## config.mk

```make
export PLATFORM = asap7
export DESIGN_NAME = mem_stall_sequencer
export DESIGN_NICKNAME = d
export VERILOG_FILES = /design/src/rtl/mem_stall_sequencer.sv
export SDC_FILE = /design/constraint.sdc
export NUM_CORES = 1
export LEC_CHECK = 0
export BUFFER_PORTS_ARGS = -buffer_cell BUFx2_ASAP7_75t_R
export CAP_MARGIN = 25
export CORE_MARGIN = 1.5
export CORE_UTILIZATION = 48
export CORNER = BC
export CTS_CLUSTER_DIAMETER = 30
export DETAILED_ROUTE_END_ITERATION = 10
export GPL_TIMING_DRIVEN = 0
export PLACE_DENSITY = 0.94
export SETUP_SLACK_MARGIN = 20.0
export SLEW_MARGIN = 10
export SYNTH_ARGS = -nofsm -noshare
export SYNTH_HDL_FRONTEND = slang
export SYNTH_SLANG_ARGS = --single-unit
```

## constraint.sdc

```tcl
# times in ps, capacitances in fF
create_clock -name clk -period 440 [get_ports clk]
set_input_delay 22 -clock clk [delete_from_list [all_inputs] [get_ports clk]]
set_output_delay 22 -clock clk [all_outputs]
set_load 1 [all_outputs]
```

## src/rtl/mem_stall_sequencer.sv

```systemverilog
// M-stage memory stall sequencer: serialises data-cache accesses lowest-lane-first through tag check, writeback and refill.
// Optional perf counters (stall_cycles, miss_count) are built only when MEM_STALL_PERF_EN is defined.
//
// state   | meaning
// IDLE    | no access in flight; picks lowest pending lane
// TAG     | tag check of cur_lane (hit/dirty sampled)
// WB      | dirty victim written back to main memory
// FILL    | line being fetched from main memory
// FILL_WR | refilled line written into the cache, then re-check
module mem_stall_sequencer #(
  parameter int LANES       = 2,
  parameter int MEM_LATENCY = 20,
  localparam int LW         = (LANES > 1) ? $clog2(LANES) : 1
) (
  input  logic             clk,
  input  logic             rst,
  input  logic [LANES-1:0] mem_req,
  input  logic [LANES-1:0] mem_wr,
  input  logic [LANES-1:0] hit,
  input  logic [LANES-1:0] dirty,
  output logic             stallm,
  output logic [LANES-1:0] we_fill,
  output logic [LANES-1:0] we_word,
  output logic             mem_wb,
  output logic [LW-1:0]    cur_lane,
  output logic [31:0]      stall_cycles,
  output logic [31:0]      miss_count
);

  localparam int CW = $clog2(MEM_LATENCY + 1);
  localparam logic [CW-1:0] CNT_RELOAD = CW'(MEM_LATENCY - 1);

  typedef enum logic [2:0] {
    S_IDLE    = 3'd0,
    S_TAG     = 3'd1,
    S_WB      = 3'd2,
    S_FILL    = 3'd3,
    S_FILL_WR = 3'd4
  } state_t;

  state_t           state_q, state_d;
  logic [LANES-1:0] done_q, done_d;
  logic [CW-1:0]    cnt_q, cnt_d;
  logic [LW-1:0]    cur_q, cur_d;

  logic [LANES-1:0] pending;
  logic [LANES-1:0] cur_oh;
  logic [LANES-1:0] rest;
  logic             hit_cur;
  logic             dirty_cur;
  logic             wr_cur;

  // Scanning downward lets the lowest set bit win.
  function automatic logic [LW-1:0] lowest(input logic [LANES-1:0] v);
    logic [LW-1:0] idx;
    idx = '0;
    for (int i = LANES - 1; i >= 0; i--) begin
      if (v[i]) idx = LW'(i);
    end
    return idx;
  endfunction

  assign pending   = mem_req & ~done_q;
  assign cur_oh    = LANES'(1) << cur_q;
  assign rest      = pending & ~cur_oh;
  assign hit_cur   = |(hit & cur_oh);
  assign dirty_cur = |(dirty & cur_oh);
  assign wr_cur    = |(mem_wr & cur_oh);

  always_ff @(posedge clk) begin
    if (rst) begin
      state_q <= S_IDLE;
      done_q  <= '0;
      cnt_q   <= '0;
      cur_q   <= '0;
    end else begin
      state_q <= state_d;
      done_q  <= done_d;
      cnt_q   <= cnt_d;
      cur_q   <= cur_d;
    end
  end

  always_comb begin
    state_d = state_q;
    done_d  = done_q;
    cnt_d   = cnt_q;
    cur_d   = cur_q;
    case (state_q)
      S_IDLE: begin
        if (|pending) begin
          cur_d   = lowest(pending);
          state_d = S_TAG;
        end
      end
      S_TAG: begin
        if (hit_cur) begin
          done_d = done_q | cur_oh;
          if (|rest) begin
            cur_d   = lowest(rest);
            state_d = S_TAG;
          end else begin
            state_d = S_IDLE;
          end
        end else begin
          cnt_d   = CNT_RELOAD;
          state_d = dirty_cur ? S_WB : S_FILL;
        end
      end
      S_WB: begin
        if (cnt_q == '0) begin
          cnt_d   = CNT_RELOAD;
          state_d = S_FILL;
        end else begin
          cnt_d = cnt_q - 1'b1;
        end
      end
      S_FILL: begin
        if (cnt_q == '0) state_d = S_FILL_WR;
        else             cnt_d   = cnt_q - 1'b1;
      end
      S_FILL_WR: state_d = S_TAG;
      default:   state_d = S_IDLE;
    endcase
    // Pipeline advanced this edge: the next M bundle starts with nothing serviced.
    if (!stallm) done_d = '0;
  end

  always_comb begin
    stallm   = 1'b0;
    we_fill  = '0;
    we_word  = '0;
    mem_wb   = 1'b0;
    cur_lane = '0;
    if (!rst) begin
      stallm   = (state_q != S_IDLE) || (|pending);
      mem_wb   = (state_q == S_WB);
      cur_lane = cur_q;
      if (state_q == S_FILL_WR)                  we_fill = cur_oh;
      if (state_q == S_TAG && hit_cur && wr_cur) we_word = cur_oh;
    end
  end

`ifdef MEM_STALL_PERF_EN
  logic [31:0] stall_q;
  logic [31:0] miss_q;
  logic        miss_evt;

  assign miss_evt = (state_q == S_TAG) && !hit_cur;

  always_ff @(posedge clk) begin
    if (rst) begin
      stall_q <= '0;
      miss_q  <= '0;
    end else begin
      stall_q <= stall_q + 32'(stallm);
      miss_q  <= miss_q + 32'(miss_evt);
    end
  end

  assign stall_cycles = rst ? 32'd0 : stall_q;
  assign miss_count   = rst ? 32'd0 : miss_q;
`else
  assign stall_cycles = 32'd0;
  assign miss_count   = 32'd0;
`endif

endmodule

```

* Word level (Yosys, flattened, before mapping)
Cells that the tools add are included.
** Cells by class
- Shift-type cells :: 1
- Equality and inequality tests :: 11
- Add/sub/neg operators :: 1
- Bitwise operators :: 9
- Multiplexer cells :: 26
- Reduce and logical (&&, ||, !) cells :: 18
** Operator list (number)
- $mux 5 :: 3
- $pmux 3 s5 :: 1
- $pmux 5 s3 :: 1
- $ne 2x2->1 const B :: 7
- $mux 1 :: 12
- $mux 3 :: 4
- $reduce_or 2->1 :: 6
- $and 2x2->2 :: 5
- $mux 2 :: 4
- $eq 3x2->1 const B :: 2
- $reduce_and 3->1 :: 2
- $reduce_bool 3->1 :: 2
- $logic_not 5->1 :: 1
- $sub 5x1->5 const B :: 1
- $not 2->2 :: 2
- $reduce_and 4->1 :: 1
- $eq 3x1->1 const B :: 1
- $eq 3x3->1 const B :: 1
- $logic_not 3->1 :: 1
- $logic_and 1x1->1 :: 2
- $or 2x2->2 :: 1
- $pmux 1 s2 :: 1
- $reduce_and 2->1 :: 1
- $reduce_bool 2->1 :: 1
- 3 further kinds :: 3
** Word-level totals
- Register bits after elaboration :: 11
- Input port bits :: 10
- Logic and storage cells :: 70
- Output and inout bits :: 71

* Depth between registers and ports, before layout
Gate-level depths: netlist of the first run.
- Depth after elaboration :: 8
- Depth in mapped cells :: 6
- Mapped depth without buffers :: 5

* Worst setup path before layout of the first run
No wires, ideal clock.
- Path type :: register -> register
- From :: register cnt_q[3]
- To :: register cnt_q[1]
- Cell stages (with the launch flop) :: 6
- Arrival :: 138.3 ps
- Path slack :: 286.5 ps
- Setup time :: 15.2 ps
- Path through :: DFFHQNx1 AND5x2 NAND2x1 AO22x2 AO21x1 AND3x2
** Between the ends
- Word-level cells in the longest chain between the ends :: 3
- Elaborated cells on any way between the ends :: 5
** Ends and longest elaborated chain
- start: declaration :: RTL line 43 : logic [CW-1:0] cnt_q, cnt_d;
- start signal: assignment :: RTL line 79 : cnt_q <= cnt_d;
- $logic_not 5->1 (*) :: RTL line 111, 119
- $mux 5 or $ne 2x2->1 (tied branches)
- $pmux 5 s3 or $reduce_and 3->1 (tied branches)
Every way passes the cells marked *; elsewhere a longest branch is shown, timed or not.
A chain may end at the register's enable or synchronous reset.

* Worst setup path after layout of the first run
- From :: register done_q[0]
- To :: output port stallm
** Between the ends
- Word-level cells in the longest chain between the ends :: 5
** Ends and longest elaborated chain
- start: declaration :: RTL line 42 : logic [LANES-1:0] done_q, done_d;
- start signal: assignment :: RTL line 78 : done_q <= done_d;
- $not 2->2 :: RTL line 63 : assign pending = mem_req & ~done_q;
- $and 2x2->2 :: RTL line 63
- $reduce_or 2->1 :: RTL line 136 : stallm = (state_q != S_IDLE) || (|pending);
- $logic_or 1x1->1 :: RTL line 136
- $mux 1 :: RTL line 135 : if (!rst) begin
- end: declaration :: RTL line 21 : output logic stallm,
No other way between the ends.

==> flow_metrics.py, run 1 <==
metrics = {
    "clock_network": {
        "ctsResizeCount": 0,
        "clock_path_buffers": 2,
        "cts.clk_slew.worst_paths_ps": 16,
        "cts_tree": "built",
        "cts_max_level": 1,
        "numCtsBuffers": 3,
        "insertion_delay_ps": 31,
        "cts-root-buf": "BUFx2",
        "clock-sinks": 11,
    },
    "floorplanning": {
        "row_count": 20,
        "start_util_pct": 51.6,
        "die_h_um": 8.76,
        "num_io_pins": 81,
        "die_area_um2": 76.8,
        "core_um2": 30.9,
        "die_w_um": 8.76,
    },
    "drt": {
        "routed_wl_um": 383,
        "via_count": 1352,
        "drtIter0Drc": 26,
        "dr_wl_m3_um": 163,
        "drt-m2-wl_um": 125,
        "drcViolationCount": 0,
        "top_layer_used": "M5",
        "m4_wirelength_um": 61,
        "dr.pass1.iters": 6,
        "ant_nets": 0,
        "viasPerCell": 4.81,
        "wl_per_cell_um": 1.36,
    },
    "timing": {
        "fmax_mhz": 5320,
        "max_slew.worst_pin.slew_ps": 46.7,
        "hold_viol_final": 0,
        "tns_ps": 0,
        "max-slew-margin-rel_pct": 85.4,
        "fin_crit_sh_pct": 42.7,
        "slew_viol_final": 0,
        "skew_ps": 1.47,
        "worst_slack_ps": 252,
        "fin_crit_ps": 188,
        "rsz0062_at_grt": "false",
        "setup_viol": 0,
    },
    "pwr": {
        "p_int_mw": 0.128,
        "seqPwrFrac_pct": 30.2,
        "p_leak_nw": 13.4,
        "ir_worst_vdd_mv": 5.44,
        "swShare_pct": 40.0,
        "clock_power_share_pct": 12.1,
        "combPwrFrac_pct": 57.6,
        "p_per_area_nw_per_um2": 9970,
        "p_sw_mw": 0.0854,
    },
    "place": {
        "dp_slack_ps": 281,
        "place.gp.congestion": 0.486,
        "place_inst": 276,
        "io_buffers": 16,
        "placed_area_um2": 21.0,
        "detailedPlacementHpwl_um": 342,
    },
    "yosys": {
        "async_flop_share_pct": 0,
        "ys_top_cells_by_area": "BUFx2 (30%), DFFHQNx1 (20%), AO21x1 (4.9%)",
        "synth-compound-area-share_pct": 18.7,
        "syn_area_per_cell_um2": 0.102,
        "yosysWarnings": 1,
        "syn-cell-area_um2": 16.0,
        "synthAdderAreaFrac_pct": 0,
        "synth_top_area_share_pct": 29.7,
        "synth_comb_area_leader": "buffers and inverters",
        "syn_inst": 157,
        "ys_seq_area_share_pct": 20.1,
        "yosysTopAreaCell": "BUFx2",
        "synth_xor_area_share_pct": 0,
        "ys_seq_elements": 11,
        "ys_types": 30,
        "synth_ff_type": "DFFHQNx1",
        "synthSimpleGateAreaFrac_pct": 26.3,
    },
    "worst_setup_path": {
        "crit_slowest_cell": "DFFHQNx1",
        "rr_worst_depth": 5,
        "critPathMaxStageDelay_ps": 47,
        "cp-end-kind": "primary output",
        "crit_arrival_ps": 166,
        "r2r_slack_ps": 285,
        "cp_cell_sequence": "AOI22x1 > AND4x2 > OR2x6 > INVx3 > BUFx2",
        "startpoint_type": "flip-flop",
        "rr_startpoint": "cnt_q[3]",
        "critical_path.max_fanout": 3,
        "rr_endpoint": "cnt_q[1]",
        "critical_path_required_ps": 418,
        "worstSetupPathType": "flip-flop to primary output",
    },
    "finish": {
        "fin_nets": 252,
        "final_area_um2": 21.4,
        "final_cells": 281,
        "area_delta_synth_final_pct": 34.2,
        "insertedDiodeCount": 0,
        "final_util_pct": 69.2,
        "drive_gt1_share_pct": 47.7,
    },
    "grt": {
        "grt_max_degree": 11,
        "grt_pass1_vias": 1273,
        "grtUsageTotal_pct": 6.22,
        "overflow": 0,
        "grt_pass1_wl_um": 612,
    },
    "hold_path": {
        "holdPathStages": 3,
        "min-delay-start": "rst",
        "hold_end": "cnt_q[4]",
        "min_path_type": "primary input to flip-flop",
    },
    "run_status": {
        "status": "complete, no violations",
    },
    "flow_run": {
        "cap_viol_max_count": 0,
    },
}
[metal layers]
| layer | up-vias | global-route usage, % |
|---|---|---|
| M1 | 565 | - |
| M2 | 615 | 12.2 |
| M3 | 129 | 11.0 |
| M4 | 43 | 4.68 |
| M5 | 0 | 3.06 |
| M6 | 0 | 0 |
| M7 | - | 0 |
[flip-flops by register name, summed over array words and instances (netlist names)]
| register | count |
|---|---|
| cur_q | 1 |
| done_q | 2 |
| state_q | 3 |
| cnt_q | 5 |
[cell usage after synthesis, types with 2 or more instances]
cell and n:
AND2x2 6, AND3x1 6, AND4x1 5, AND5x1 2, AO21x1 9, AOI21x1 6, BUFx2 65, BUFx6f 2
DFFHQNx1 11, INVx1 8, NAND2x1 7, NAND2x2 2, NOR2x1 2, OA211x2 4, OA21x2 5, OR3x1 3
[how the worst max path moves through the flow]
stage	start	endpoint	cells after the start
3_3_place_gp	cnt_q[3]	cnt_q[1]	5
4_1_cts	done_q[1]	stallm	5
6_report	done_q[0]	stallm	5
3_5_place_dp	cnt_q[3]	cnt_q[1]	5
5_1_grt	done_q[1]	stallm	5
2_1_floorplan	cnt_q[3]	cnt_q[1]	5
[final cells by class]
| cell class | instances | area [um^2] |
|---|---|---|
| clock buffer | 4 | 0.292 |
| multi-input combinational | 68 | 7.19 |
| fill | 202 | 9.51 |
| timing repair buffer | 17 | 1.24 |
| sequential | 11 | 3.21 |
| inverter | 10 | 0.481 |
| tap | 40 | 1.17 |
| tie | 64 | 2.80 |
| buffer | 67 | 5.03 |
[critical path: cells and delay by family (launching register included)]
kind,cells,cell delay (ps)
buffers and inverters,2,19
AND/OR/NAND/NOR,2,53
AO/OA/AOI/OAI,1,15
flip-flops,1,47
[through the flow]
| step | hold WS (ps) | power [mW] |
|---|---|---|
| floorplan | 16.7 | 0.175 |
| global placement | 33.0 | 0.186 |
| detailed placement | 33.1 | 0.187 |
| CTS | 10.2 | 0.212 |
| global route | 9.96 | 0.221 |
| finish | 9.83 | 0.213 |
[cells by family (layout without fill, tap and decap cells)]
| group | after synthesis | after routing |
|---|---|---|
| buffers and inverters | 77 | 98 |
| and+or+nand+nor | 40 | 40 |
| AOI/OAI and AO/OA | 28 | 28 |
| DFF | 11 | 11 |
| other | 1 | 64 |
[layout by cell type (no fill, tap or decap), drive strengths merged]
cell type  synthesis  layout
OR3                4       4
NAND2              9       9
OR2                1       1
AO21              10      10
INV               10      10
AOI22              1       1
BUF               67      88
AND3               7       7
NOR2               3       3
AND4               6       6
OA211              4       4
OA21               5       5
TIELO              1      64
DFFHQN            11      11
AO22               2       2
AND2               6       6
OR4                1       1
AND5               3       3
AOI21              6       6
[power groups by stage]
stage / logic, mW / registers [mW] / clock network, mW
final: 0.123 / 0.0646 / 0.0259
after CTS: 0.121 / 0.0644 / 0.0258
after detailed placement: 0.121 / 0.0659 / 0
after global routing: 0.129 / 0.0652 / 0.0271
after floorplan: 0.110 / 0.0646 / 0
after global placement: 0.120 / 0.0657 / 0
[what timing repair did]
| action | 4_1_cts | 5_1_grt |
|---|---|---|
| hold buffers | 1 | 0 |
| endpoints found under the hold margin | 1 | 0 |
| setup buffers | 0 | 0 |
(Power assumes the default switching activity.)
==> run 2: changes to the inputs <==
CORE_UTILIZATION = 44   (was 48)
PLACE_DENSITY = 0.87   (was 0.94)
clock period = 190 ps   (was 440 ps; I/O delays follow)
==> flow_metrics.py, run 2 (synthesis results as in run 1) <==
metrics = {
    "run_status": {
        "status": "complete, no violations",
    },
    "hold_path": {
        "min_path_type": "primary input to flip-flop",
        "holdPathStages": 4,
    },
    "timing": {
        "fmax_mhz": 6010,
        "slew_viol_final": 0,
        "fin_crit_ps": 166,
        "max-slew-margin-rel_pct": 85.6,
        "hold_viol_final": 0,
        "fin_crit_sh_pct": 87.6,
        "rsz0062_at_grt": "true",
        "skew_ps": 2.23,
        "max_slew.worst_pin.slew_ps": 46.0,
        "tns_ps": 0,
        "setup_viol": 0,
        "hold_ws_ps": 7.07,
        "worst_slack_ps": 23.6,
    },
    "worst_setup_path": {
        "crit_arrival_ps": 157,
        "critical_path_required_ps": 181,
        "worstSetupPathType": "flip-flop to primary output",
        "r2r_slack_ps": 34,
        "critical_path.max_fanout": 8,
        "rr_worst_depth": 5,
        "startpoint_type": "flip-flop",
        "cp-end-kind": "primary output",
    },
    "finish": {
        "largest_reg_flops": 5,
        "reg_top3": "cnt_q (5), state_q (3), done_q (2)",
        "final_cell_mix": "BUFx2 (86), TIELOx1 (64), AO21x1 (9), DFFHQNx1 (9), INVx1 (8)",
        "max_flop_register": "cnt_q",
        "drive_gt1_share_pct": 49.6,
        "fillCellCount": 212,
        "regArea_um2": 3.24,
        "insertedDiodeCount": 0,
        "final_common_cell": "BUFx2",
        "final_cells": 288,
        "final_area_um2": 22.1,
        "area_delta_synth_final_pct": 38.4,
        "fin_nets": 257,
        "final_util_pct": 65.0,
        "multi_input_area_um2": 7.19,
    },
    "pwr": {
        "ir_worst_vdd_mv": 6.01,
        "power.total_mw": 0.534,
        "p_leak_nw": 14.2,
        "p_per_area_nw_per_um2": 24200,
    },
    "floorplanning": {
        "num_io_pins": 81,
        "row_count": 21,
        "core_um2": 34.0,
        "die_w_um": 9.02,
        "die_area_um2": 81.4,
        "die_h_um": 9.02,
        "start_util_pct": 46.9,
    },
    "clock_network": {
        "insertion_delay_ps": 31,
        "clock-sinks": 11,
        "cts_tree": "built",
        "numCtsBuffers": 3,
        "cts-root-buf": "BUFx2",
        "cts.clk_slew.worst_paths_ps": 18,
        "clock_path_buffers": 2,
        "cts_max_level": 1,
    },
    "grt": {
        "overflow": 0,
        "grt_pass1_vias": 1347,
        "grt_pass1_wl_um": 611,
        "grtUsageTotal_pct": 5.89,
        "grt_max_degree": 11,
    },
    "drt": {
        "dr.pass1.iters": 3,
        "via_count": 1368,
        "ant_nets": 0,
        "wl_per_cell_um": 1.33,
        "drcViolationCount": 0,
        "drtIter0Drc": 33,
        "viasPerCell": 4.75,
        "routed_wl_um": 383,
    },
    "place": {
        "place_inst": 278,
        "place.gp.congestion": 0.475,
        "dp_slack_ps": 30.0,
        "placed_area_um2": 21.1,
        "detailedPlacementHpwl_um": 326,
        "io_buffers": 16,
    },
    "flow_run": {
        "cap_viol_max_count": 0,
    },
}
==> run 2: cell count changes in the layout (fill, tap and decap cells not counted) <==
cell / before / now
BUFx3: 0 / 4
DFFHQNx1: 11 / 9
DFFHQNx2: 0 / 2
BUFx12: 0 / 1
==> run 2: area by class of cell <==
class                      instances  area share [%]
inverter                          10            2.18
clock buffer                       4            2.05
sequential                        11            14.7
buffer                            67            22.8
timing repair buffer              22            7.53
tap                               42            5.55
tie                               64            12.7
multi-input combinational         68            32.6
==> run 2: power by group <==
group | switching [mW] | leakage (nW) | internal [mW]
Sequential | 0.0261 | 1.88 | 0.123
Clock | 0.0351 | 0.359 | 0.0565
Combinational | 0.142 | 12.0 | 0.151
Total | 0.203 | 14.2 | 0.331
==> run 2: metal layers <==
layer | vias up | track usage, % | wire length [um]
M1 | 575 | - | -
M6 | 0 | 0 | 0
M3 | 111 | 10.7 | 159
M7 | - | 0 | 0
M4 | 46 | 3.93 | 58
M5 | 0 | 3.59 | 40
M2 | 636 | 11.1 | 125
==> run 2: final timing paths <==
check | startpoint | endpoint
max | state_q[1] | stallm
min | hit[1] | done_q[1]
max reg2reg | cnt_q[3] | cnt_q[1]
min reg2reg | done_q[1] | done_q[1]
==> run 2: timing repair <==
action / in CTS / in global routing
resized for setup: 1 / 1
setup buffers: 3 / 1
hold buffers: 2 / 0
endpoints found under the hold margin: 1 / 0
setup endpoints to repair: 1 / 2
cloned: 0 / 0
==> run 2: critical path, stage by stage (launching register included) <==
cell      delay (ps)
DFFHQNx1          40
BUFx6f            17
AND4x2            27
OR2x6             19
INVx3              6
BUFx2             14
==> run 3: changes to the inputs <==
GPL_TIMING_DRIVEN = 1   (was 0)
==> flow_metrics.py, run 3 (synthesis results as in run 1) <==
metrics = {
    "timing": {
        "fin_crit_sh_pct": 88.5,
        "slew_viol_final": 0,
        "skew_ps": 1.76,
        "hold_viol_final": 0,
        "rsz0062_at_grt": "true",
        "worst_slack_ps": 21.8,
        "fmax_mhz": 5940,
        "setup_viol": 0,
        "max-slew-margin-rel_pct": 85.9,
        "max_slew.worst_pin.slew_ps": 45.2,
        "fin_crit_ps": 168,
        "tns_ps": 0,
    },
    "finish": {
        "largest_reg_flops": 5,
        "max_flop_register": "cnt_q",
        "fillCellCount": 197,
        "insertedDiodeCount": 0,
        "drive_gt1_share_pct": 33.9,
        "final_common_cell": "TIELOx1",
        "fin_nets": 197,
        "final_cell_mix": "TIELOx1 (64), BUFx2 (21), BUFx3 (10)",
        "reg_top3": "cnt_q (5), state_q (3), done_q (2)",
        "area_delta_synth_final_pct": 11.1,
    },
    "place": {
        "io_buffers": 16,
        "detailedPlacementHpwl_um": 297,
        "place.gp.congestion": 0.461,
        "dp_slack_ps": 20.0,
    },
    "hold_path": {
        "hold_end": "done_q[1]",
        "min_path_type": "primary input to flip-flop",
        "min-delay-start": "hit[1]",
        "holdPathStages": 4,
    },
    "drt": {
        "drcViolationCount": 0,
        "via_count": 1213,
        "drtIter0Drc": 19,
        "viasPerCell": 5.32,
        "wl_per_cell_um": 1.59,
        "routed_wl_um": 363,
        "dr.pass1.iters": 2,
        "ant_nets": 0,
    },
    "floorplanning": {
        "die_w_um": 9.02,
        "row_count": 21,
        "die_area_um2": 81.4,
        "start_util_pct": 46.9,
        "core_um2": 34.0,
        "die_h_um": 9.02,
        "num_io_pins": 81,
    },
    "worst_setup_path": {
        "rr_worst_depth": 5,
        "crit_slowest_cell": "DFFHQNx1",
        "cp-end-kind": "primary output",
        "critical_path_required_ps": 181,
        "path_buf_inv": 3,
        "crit_arrival_ps": 159,
        "worstSetupPathType": "flip-flop to primary output",
        "r2r_slack_ps": 27,
        "rr_startpoint": "cur_q",
        "cp_cell_sequence": "BUFx6f > AND4x2 > OR2x6 > INVx3 > BUFx2",
        "startpoint_type": "flip-flop",
        "rr_endpoint": "cnt_q[1]",
        "critPathMaxStageDelay_ps": 43,
        "critical_path.max_fanout": 3,
        "crit_family": "simple AND/OR/NAND/NOR gates",
    },
    "pwr": {
        "p_leak_nw": 10.1,
        "p_per_area_nw_per_um2": 29100,
        "ir_worst_vdd_mv": 6.81,
    },
    "grt": {
        "grt_max_degree": 11,
        "overflow": 0,
        "grt_pass1_wl_um": 534,
        "grtUsageTotal_pct": 5.30,
        "grt_pass1_vias": 1123,
    },
    "clock_network": {
        "clock_path_buffers": 2,
        "cts.clk_slew.worst_paths_ps": 17,
        "clock-sinks": 11,
        "cts_tree": "built",
        "numCtsBuffers": 3,
        "cts-root-buf": "BUFx2",
        "cts_max_level": 1,
        "insertion_delay_ps": 31,
    },
    "run_status": {
        "status": "complete, no violations",
    },
    "flow_run": {
        "cap_viol_max_count": 0,
    },
}
==> run 3: changes by cell type in the layout (fill, tap and decap cells not counted) <==
cell      delta
DFFHQNx2     +1
BUFx6f       -1
BUFx3        +6
DFFHQNx1     -1
BUFx2       -65
==> run 3: metal layers <==
metal,vias to the layer above,wire (um),GRT usage (%)
M1,455,-,-
M2,585,126,10.6
M3,125,132,7.97
M4,48,51,3.21
M5,0,51,5.04
M6,0,0,0
M7,-,0,0
==> run 3: timing repair <==
| item | 4_1_cts | 5_1_grt |
|---|---|---|
| setup buffers | 6 | 3 |
| hold buffers | 2 | 0 |
| gates cloned | 0 | 0 |
| setup endpoints to repair | 4 | 4 |
| resized for setup | 3 | 1 |
| pin swaps | 1 | 1 |
| hold endpoints to repair | 1 | 0 |
==> run 3: worst min-delay path, cell delays in order <==
cell     delay, ps
BUFx2           12
INVx1            8
OR4x1           14
AOI21x1          7
==> run 3: metrics by stage <==
stage	hold WS (ps)	instance area (um^2)	power, mW	cells	util, %
floorplan	4.23	18.7	0.404	220	-
global placement	21.1	16.2	0.397	213	47.8
detailed placement	21.4	16.2	0.397	213	47.8
CTS	6.83	17.5	0.511	225	51.4
global route	7.56	17.7	0.533	228	52.2
finish	7.29	17.7	0.516	228	52.2
==> run 3: where the power goes <==
part           internal (mW)  leakage, nW  total, mW  switching [mW]
sequential             0.124         1.92      0.154          0.0302
clock                 0.0565        0.359     0.0900          0.0334
combinational          0.139         7.81      0.273           0.134
==> run 3: final cells by class <==
| cell class | instances | area, um^2 | share of cell area (%) |
|---|---|---|---|
| tap | 42 | 1.22 | 6.91 |
| timing repair buffer | 29 | 2.33 | 13.2 |
| inverter | 10 | 0.481 | 2.71 |
| tie | 64 | 2.80 | 15.8 |
| clock buffer | 4 | 0.452 | 2.55 |
| multi-input combinational | 68 | 7.19 | 40.5 |
| sequential | 11 | 3.25 | 18.3 |
==> run 3: worst max path at each step <==
stage / cells past startpoint / from / end
2_1_floorplan: 5 / cnt_q[3] / cnt_q[1]
5_1_grt: 5 / state_q[0] / stallm
6_report: 5 / state_q[0] / stallm
4_1_cts: 5 / state_q[0] / stallm
3_5_place_dp: 5 / cur_q / cnt_q[1]
3_3_place_gp: 5 / cur_q / cnt_q[1]
